`config.mk`:
```
export PLATFORM = asap7
export DESIGN_NAME = uart_cmd_parser
export DESIGN_NICKNAME = d
export VERILOG_FILES = /design/src/rtl/uart_cmd_parser.sv
export SDC_FILE = /design/constraint.sdc
export NUM_CORES = 1
export LEC_CHECK = 0
export BUFFER_PORTS_ARGS = -buffer_cell BUFx4_ASAP7_75t_R
export CELL_PAD_IN_SITES_DETAIL_PLACEMENT = 1
export CELL_PAD_IN_SITES_GLOBAL_PLACEMENT = 2
export CORE_MARGIN = 0.75
export CORE_UTILIZATION = 39
export CORNER = BC
export CTS_BUF_LIST = BUFx8_ASAP7_75t_R BUFx16f_ASAP7_75t_R
export DETAILED_ROUTE_END_ITERATION = 10
export GPL_TIMING_DRIVEN = 0
export PLACE_DENSITY_LB_ADDON = 0.3
export SLEW_MARGIN = 30
export SYNTH_ARGS = -nofsm -noshare
export SYNTH_HDL_FRONTEND = slang
export SYNTH_SLANG_ARGS = --single-unit
```
`constraint.sdc`:
```
# times in ps, capacitances in fF
create_clock -name clk -period 240 [get_ports clk]
set_input_delay 24 -clock clk [delete_from_list [all_inputs] [get_ports clk]]
set_output_delay 24 -clock clk [all_outputs]
set_load 5 [all_outputs]
```
`src/rtl/uart_cmd_parser.sv`:
```
// Setpoint command decoder behind the UART receiver: parses "S" + three hex digits,
// updates a 12-bit setpoint and answers 'K' (accepted) or '?' (rejected) on the transmitter.
module uart_cmd_parser #(
    parameter int unsigned TIMEOUT_CYCLES = 12000,
    parameter int unsigned CNT_W          = 14
) (
    input  logic        clk,
    input  logic        rst,
    input  logic [7:0]  rx_data,
    input  logic        rx_valid,
    input  logic        tx_busy,
    output logic [7:0]  tx_data,
    output logic        tx_start,
    output logic [11:0] value,
    output logic        value_stb,
    output logic        err
);

    localparam logic [7:0] CH_S = 8'h53;
    localparam logic [7:0] ACK  = 8'h4B;
    localparam logic [7:0] NAK  = 8'h3F;

    typedef enum logic [1:0] {IDLE, D0, D1, D2} state_t;

    state_t           state;
    logic [11:0]      shreg;
    logic [CNT_W-1:0] cnt;
    logic             pend;
    logic [7:0]       pend_byte;

    logic             hex_ok_c;
    logic [3:0]       nib_c;
    logic [11:0]      next_shreg_c;

    // ASCII hex digit decode; letters map to 10..15 via their low nibble plus nine
    always_comb begin
        hex_ok_c = 1'b1;
        nib_c    = 4'h0;
        if (rx_data >= 8'h30 && rx_data <= 8'h39) begin
            nib_c = rx_data[3:0];
        end else if ((rx_data >= 8'h41 && rx_data <= 8'h46) ||
                     (rx_data >= 8'h61 && rx_data <= 8'h66)) begin
            nib_c = rx_data[3:0] + 4'd9;
        end else begin
            hex_ok_c = 1'b0;
        end
    end

    assign next_shreg_c = {shreg[7:0], nib_c};

    always_ff @(posedge clk or posedge rst) begin
        if (rst) begin
            state     <= IDLE;
            shreg     <= '0;
            cnt       <= '0;
            pend      <= 1'b0;
            pend_byte <= 8'h00;
            value     <= 12'h000;
            value_stb <= 1'b0;
            err       <= 1'b0;
            tx_start  <= 1'b0;
            tx_data   <= 8'h00;
        end else begin
            value_stb <= 1'b0;
            err       <= 1'b0;
            tx_start  <= 1'b0;

            // Drain the one-deep reply buffer; a reply queued below in the same cycle overrides pend
            if (pend && !tx_busy) begin
                tx_start <= 1'b1;
                tx_data  <= pend_byte;
                pend     <= 1'b0;
            end

            if (state == IDLE || rx_valid) begin
                cnt <= '0;
            end else begin
                cnt <= cnt + CNT_W'(1);
            end

            case (state)
                IDLE: begin
                    if (rx_valid && rx_data == CH_S) begin
                        state <= D0;
                        shreg <= '0;
                    end
                end
                default: begin
                    if (rx_valid) begin
                        if (rx_data == CH_S) begin
                            state <= D0;
                            shreg <= '0;
                        end else if (hex_ok_c) begin
                            shreg <= next_shreg_c;
                            if (state == D2) begin
                                value     <= next_shreg_c;
                                value_stb <= 1'b1;
                                pend      <= 1'b1;
                                pend_byte <= ACK;
                                state     <= IDLE;
                            end else begin
                                state <= (state == D0) ? D1 : D2;
                            end
                        end else begin
                            err       <= 1'b1;
                            pend      <= 1'b1;
                            pend_byte <= NAK;
                            state     <= IDLE;
                        end
                    end else if (cnt == CNT_W'(TIMEOUT_CYCLES - 1)) begin
                        // Silence has lasted TIMEOUT_CYCLES since the last byte: abort
                        err       <= 1'b1;
                        pend      <= 1'b1;
                        pend_byte <= NAK;
                        state     <= IDLE;
                    end
                end
            endcase
        end
    end

endmodule

```
=== Word level (Yosys, flattened, before mapping) ===
Index checks and enable logic that the tools add are counted.

* $add $sub $neg: 2
* Order comparisons: 6
* Eq/ne operators: 7
* Mux-type cells: 41
* Bitwise logic cells: 2
* Reduce and logical (&&, ||, !) cells: 17

{| class="wikitable"
|+ Operator list
! operator !! count
|-
| 2-to-1 mux 8 bit || 10
|-
| 2-to-1 mux 1 bit || 21
|-
| greater-or-equal comparator 8 x 7 -> 1 bit (second input constant) || 2
|-
| <= comparator 8 x 7 -> 1 bit (second input constant) || 2
|-
| adder 14 x 1 -> 14 bit (second input constant) || 1
|-
| equality test 14 bit (second input constant) || 1
|-
| 2-to-1 mux 14 bit || 1
|-
| 2-to-1 mux 2 bit || 7
|-
| equality test 8 x 7 -> 1 bit (second input constant) || 1
|-
| greater-or-equal comparator 8 x 6 -> 1 bit (second input constant) || 1
|-
| <= comparator 8 x 6 -> 1 bit (second input constant) || 1
|-
| 2-to-1 mux 4 bit || 2
|-
| nonzero test 3 bit || 2
|-
| logical AND 1 bit || 5
|-
| AND reduction 5 bit || 1
|-
| adder 4 bit (second input constant) || 1
|-
| AND reduction 4 bit || 1
|-
| nonzero test 2 bit || 2
|-
| inequality test 3 x 2 -> 1 bit (second input constant) || 1
|-
| AND reduction 3 bit || 1
|-
| equality test 2 x 1 -> 1 bit (second input constant) || 1
|-
| equality test 2 bit (second input constant) || 1
|-
| zero test 2 bit || 1
|-
| logical OR 1 bit || 2
|-
| 5 further kinds || 6
|}

* Register bits: 56
* Logic and storage cells: 85

=== Longest topological paths before layout ===
Gate-level depths: netlist of the first run.

* Depth in word-level cells: 9
* Depth in mapped cells: 7
* Mapped depth without buffers: 5

=== Worst setup path before layout of the first run ===
No wires, ideal clock.

* Path type: reg2reg
* From: reg cnt[0]
* To: reg cnt[13]
* Library setup time: 14.6 ps
* Arrival: 204.6 ps
* Path slack: 20.8 ps
* Cell stages (with the launch flop): 6
* Buffers on the path: 0
* Clock period less this slack: 219.2 ps
* Path through: DFFASRHQNx1 > OR5x1 > OR5x1 > OR3x1 > XOR2x2 > AND2x2

* Word-level cells in the longest chain between the ends: 2

{| class="wikitable"
|+ RTL lines
! what !! line !! RTL
|-
| start: declaration || 27 || <nowiki>logic [CNT_W-1:0] cnt;</nowiki>
|-
| start signal: assignment || 78 || <nowiki>cnt <= cnt + CNT_W'(1);</nowiki>
|-
| adder 14 x 1 -> 14 bit || 78 ||
|-
| 2-to-1 mux 14 bit || 75 || <nowiki>if (state == IDLE || rx_valid) begin</nowiki>
|}

No other way between the ends.
A chain may end at the register's enable or synchronous reset.

=== Worst setup path after layout of the first run ===
Same ends and word-level chain as after synthesis.

==> results.json, run 1 <==
{
  "drv_slew": 0,
  "place_inst": 371,
  "finalClockSkew_ps": 2.85,
  "tritoncts": "done",
  "root_buffer": "BUFx8",
  "numPortBuffers": 31,
  "cp_top_family": "simple AND/OR/NAND/NOR gates",
  "drt_pass1_iterations": 2,
  "status": "finished clean",
  "worstSetupEndpointType": "flop",
  "cts.sinks": 46,
  "finalCriticalPeriod_ps": 234,
  "p_per_area_mw_per_mm2": 12200,
  "power_frac_comb_pct": 17.6,
  "path_clk_slew_ps": 15,
  "synth-async-reset-ratio_pct": 100,
  "leakagePower_nw": 23.4,
  "drc": 0,
  "worstPathMaxFanout": 6,
  "rsz0062_at_grt": "false",
  "cts_resized": 0,
  "hold_depth": 2,
  "fmax_mhz": 4270,
  "grt_max_degree": 47,
  "setup_viol_count_final": 0,
  "floorplan.rows": 34,
  "drive_above_1_share_pct": 30.5,
  "syn-mean-instance-area_um2": 0.150,
  "ant_nets": 0,
  "wire_per_inst_um": 1.49,
  "yosysUniqueCellTypes": 29,
  "max_cap_violations": 0,
  "gp_congestion": 0.528,
  "min_to": "tx_start",
  "postCtsSetupRepairBufs": 0,
  "cts_hold_buf": 0,
  "via_per_inst": 5.82,
  "synth-main-ff-cell": "DFFASRHQNx1",
  "clk_path_buf_depth": 2,
  "required_ps": 265,
  "irDropWorstVdd_mv": 3.90,
  "final_cell_mix": "DFFASRHQNx1 (46), TIEHIx1 (46), INVx1 (34)",
  "routed_wirelength_um": 566,
  "ys_seq_area_share_pct": 51.1,
  "seq_power_share_pct": 44.5,
  "critPathSlowestCell": "DFFASRHQNx1",
  "syn_inst": 227,
  "grt_usage_pct": 6.20,
  "syn_area_um2": 34.1,
  "final_cells": 379,
  "p_sw_share_pct": 30.4,
  "finalHoldViolCount": 0,
  "path_common_cell": "OR5x1",
  "path_buf_inv": 0,
  "r2r-start": "cnt[0]",
  "final.period_utilization_pct": 97.6,
  "ios": 35,
  "die_x_um": 10.9,
  "grt_overflow": 0,
  "drt_iter0_markers": 48,
  "slew_headroom_pct": 55.3,
  "diodes": 0,
  "crit_type": "reg2reg",
  "htreeDepth": 2,
  "grt_pass1_vias": 2140,
  "reg2reg_to": "cnt[13]",
  "grt_pass1_wl_um": 982,
  "die_height_um": 10.9,
  "reg2reg_slack_ps": 6,
  "hold_start": "tx_busy",
  "insertion_delay_ps": 38,
  "power.share.clock_pct": 38.0,
  "tightest_slew_ps": 143,
  "internal_power_mw": 0.360,
  "worstPathArrival_ps": 260,
  "crit_chain": "OR5x1 > OR5x1 > OR3x1 > XOR2x2 > AND2x2",
  "ff2ff_path_depth": 5,
  "switching_power_mw": 0.157,
  "synth-seq-cells": 46,
  "syn_to_final_growth_pct": 24.0,
  "final_nets": 322,
  "hold_class": "in2reg",
  "core-area_um2": 85.8,
  "initial_utilization_pct": 39.8,
  "yosysWarnings": 1,
  "dieArea_um2": 118,
  "cts-buffers-inserted": 5,
  "tns_ps": 0,
  "startpoint_type": "flop",
  "dp_hpwl_um": 431,
  "vias": 2206,
  "critPathMaxStageDelay_ps": 58
}
Yosys cell counts, drive strengths merged (4+ instances only):
master / count / area share (%)
DFFASRHQN: 46 / 51
INV: 35 / 4.5
NAND2: 17 / 4.4
OA21: 17 / 5.1
AND3: 14 / 3.6
BUF: 13 / 3.5
AOI21: 12 / 4.1
AND2: 10 / 2.6
OR3: 10 / 2.6
OAI22: 8 / 3.4
AO21: 6 / 1.6
OAI21: 6 / 2.0
OR4: 6 / 1.8
OR2: 4 / 1.0
OR5: 4 / 1.4
per-stage QoR:
stage / setup WS [ps] / util [%] / total power, mW / hold WS, ps / instance area [um^2]
2_1_floorplan: 20.8 / - / 0.299 / 26.9 / 36.1
3_3_place_gp: 9.48 / 48.1 / 0.327 / 37.9 / 41.3
3_5_place_dp: 7.15 / 48.1 / 0.327 / 38.5 / 41.3
4_1_cts: 5.63 / 49.4 / 0.521 / 6.82 / 42.3
5_1_grt: 1.07 / 49.4 / 0.535 / 7.35 / 42.3
6_report: 5.79 / 49.4 / 0.518 / 7.51 / 42.3
cell type report:
| class | instances | area (um^2) |
|---|---|---|
| clock buffer | 5 | 0.875 |
| buffer | 13 | 1.21 |
| sequential | 46 | 17.4 |
| tie | 47 | 2.06 |
| tap | 68 | 1.98 |
| inverter | 35 | 1.55 |
| clock inverter | 3 | 0.190 |
| fill | 590 | 43.4 |
| timing repair buffer | 31 | 3.16 |
| multi-input combinational | 131 | 13.9 |
worst max path at each step:
stage	startpoint	to	slack [ps]	depth (start not counted)
after floorplan	cnt[0]	cnt[13]	21	5
after global placement	cnt[0]	cnt[13]	9	5
after detailed placement	cnt[0]	cnt[13]	7	5
after CTS	cnt[0]	cnt[13]	6	5
after global routing	cnt[0]	cnt[13]	1	5
final	cnt[0]	cnt[13]	6	5
per-layer routing:
| layer | routed length (um) | track usage [%] | vias to the layer above |
|---|---|---|---|
| M2 | 244 | 15.0 | 1244 |
| M3 | 274 | 11.9 | 74 |
| M6 | 0 | 0 | 0 |
| M4 | 35 | 1.84 | 13 |
| M7 | 0 | 0 | - |
| M1 | - | - | 875 |
| M5 | 11 | 1.67 | 0 |
cell families after synthesis:
logic type	Yosys count	synth area share (%)
AOI/OAI and AO/OA	55	19.3
other	2	0.256
DFF	46	51.1
and+or+nand+nor	71	19.0
xor gates and xnor gates	5	2.35
buffers and inverters	48	8.03
power groups by stage:
stage          Combinational (mW)  Sequential (mW)  Clock (mW)
2_1_floorplan              0.0643            0.235           0
3_3_place_gp               0.0908            0.236           0
3_5_place_dp               0.0916            0.236           0
4_1_cts                    0.0916            0.231       0.199
5_1_grt                    0.0960            0.231       0.208
6_report                   0.0909            0.230       0.197
sequential cells by signal (all words and copies together), names as in the netlist:
name and flops:
pend_byte 3, state 2, cnt 14, value_stb 1, tx_data 3, tx_start 1, err 1, pend 1
value 12, shreg 8
(Power assumes the default switching activity.)
==> inputs of run 2 (changes only) <==
--- a/config.mk
+++ b/config.mk
@@ -15,6 +15,7 @@
 export DETAILED_ROUTE_END_ITERATION = 10
 export GPL_TIMING_DRIVEN = 0
 export PLACE_DENSITY_LB_ADDON = 0.3
+export SETUP_SLACK_MARGIN = 50.0
 export SLEW_MARGIN = 30
 export SYNTH_ARGS = -nofsm -noshare
 export SYNTH_HDL_FRONTEND = slang
==> run 2 against run 1 <==
Effect of this change:
- utilization increased by 2.0 points
- non-clock buffer count increased by 19
- worst setup slack improved by 27 ps
- final cell count increased by 5.0%
- global-route usage increased by 0.45 points
- flip-flop and latch count unchanged
- first-iteration DRC count increased by 17%
- fmax increased by 13%
- sequential share of layout area decreased by 1.6 points
- critical path depth unchanged
- via count increased by 7.2%
==> results.json, run 2 (synthesized netlist as in run 1, its figures left out) <==
{
  "status": "finished clean",
  "diodes": 0,
  "worstPathMaxFanout": 4,
  "clk_path_buf_depth": 2,
  "slew_headroom_pct": 54.4,
  "path_common_cell": "OR5x1",
  "grt_pass1_vias": 2286,
  "wire_per_inst_um": 1.54,
  "hold_class": "in2reg",
  "syn_to_final_growth_pct": 29.0,
  "final_cells": 398,
  "finalClockSkew_ps": 2.14,
  "path_clk_slew_ps": 13,
  "irDropWorstVdd_mv": 3.15,
  "required_ps": 265,
  "max_cap_violations": 0,
  "n_fill_cell": 613,
  "initial_utilization_pct": 39.8,
  "core-area_um2": 85.8,
  "route.m3.wl_um": 301,
  "cts-buffers-inserted": 5,
  "place_inst": 371,
  "via_per_inst": 5.94,
  "grt_usage_pct": 6.65,
  "rsz0062_at_grt": "true",
  "drv_slew": 0,
  "routed.top_layer": "M5",
  "top_regs": "cnt (14), value (12), shreg (8)",
  "largest_register_ffs": 14,
  "routed-wl-m4_um": 33,
  "grt_pass1_wl_um": 1050,
  "critPathSlowestCell": "DFFASRHQNx1",
  "p_per_area_mw_per_mm2": 11700,
  "routed_wirelength_um": 612,
  "drc": 0,
  "tns_ps": 0,
  "grt_overflow": 0,
  "numPortBuffers": 31,
  "tightest_slew_ps": 146,
  "die_height_um": 10.9,
  "m2Wirelength_um": 263,
  "fmax_mhz": 4830,
  "final_cell_mix": "DFFASRHQNx1 (46), TIEHIx1 (46), INVx1 (36)",
  "grt_max_degree": 47,
  "drive_above_1_share_pct": 33.9,
  "ant_nets": 0,
  "htreeDepth": 2,
  "floorplan.rows": 34,
  "vias": 2364,
  "gp_congestion": 0.508,
  "critPathMaxStageDelay_ps": 45,
  "ios": 35,
  "tritoncts": "done",
  "die_x_um": 10.9,
  "final.period_utilization_pct": 86.2,
  "finalHoldViolCount": 0,
  "crit_chain": "OR5x1 > OR5x1 > OR3x1 > XOR2x2 > AND2x2",
  "dieArea_um2": 118,
  "leakagePower_nw": 26.2,
  "top_register": "cnt",
  "drt_iter0_markers": 56,
  "setup_viol_count_final": 0,
  "cts.sinks": 46,
  "startpoint_type": "flop",
  "crit_type": "reg2reg",
  "final_nets": 341,
  "drt_pass1_iterations": 2,
  "worstSetupEndpointType": "flop",
  "finalCriticalPeriod_ps": 207,
  "root_buffer": "BUFx8",
  "dp_hpwl_um": 436,
  "worstPathArrival_ps": 232,
  "insertion_delay_ps": 37
}
## run 2: where the power goes
part | total [mW] | switching [mW] | internal, mW
Combinational | 0.0920 | 0.0521 | 0.0399
Sequential | 0.231 | 0.00895 | 0.222
Clock | 0.193 | 0.0939 | 0.0987
## run 2: critical path, delay by kind of cell (launching register included)
kind | cells | cell delay [ps]
XOR/XNOR | 1 | 26
flip-flops | 1 | 45
AND/OR/NAND/NOR | 4 | 123
## run 2: final timing paths
kind,start,to,slack [ps],cells after the start
hold / removal,tx_busy,tx_start,7,2
setup reg to reg,cnt[4],cnt[13],33,5
hold reg to reg,value[0],value[0],40,1
max in group asynchronous,rst,cnt[0],188,2
min in group asynchronous,rst,value[8],27,2
setup / recovery,cnt[4],cnt[13],33,5
## run 2: layout make-up
class | count | area, um^2 | area share (%)
Buffer | 13 | 1.21 | 2.75
Clock buffer | 5 | 0.875 | 1.99
Clock inverter | 3 | 0.160 | 0.364
Inverter | 35 | 1.55 | 3.51
Multi-Input combinational cell | 131 | 13.9 | 31.5
Sequential cell | 46 | 17.4 | 39.6
Tap cell | 68 | 1.98 | 4.50
Tie cell | 47 | 2.06 | 4.67
Timing Repair Buffer | 50 | 4.88 | 11.1
## run 2: stage by stage
stage	total power [mW]	setup slack (ps)	hold WS [ps]	cell area, um^2	util [%]
floorplan	0.299	20.9	26.9	36.1	-
global placement	0.327	9.36	39.8	41.3	48.1
detailed placement	0.328	7.63	40.4	41.3	48.1
CTS	0.518	35.1	6.66	43.5	50.8
global route	0.531	28.1	6.84	44.0	51.3
finish	0.515	33.1	6.71	44.0	51.3
## run 2: repair_timing
item                                    CTS  global route
gates cloned                              0             0
hold buffers                              0             0
gates resized for setup                   0             1
pin swaps                                 5             7
setup buffers                            14             5
endpoints found under the setup margin   10            11
endpoints found under the hold margin     0             0
## run 2: per-layer routing
layer	GRT usage [%]	up-vias
M7	0	-
M1	-	913
M3	13.1	77
M6	0	0
M4	1.57	13
M2	15.7	1361
M5	2.09	0
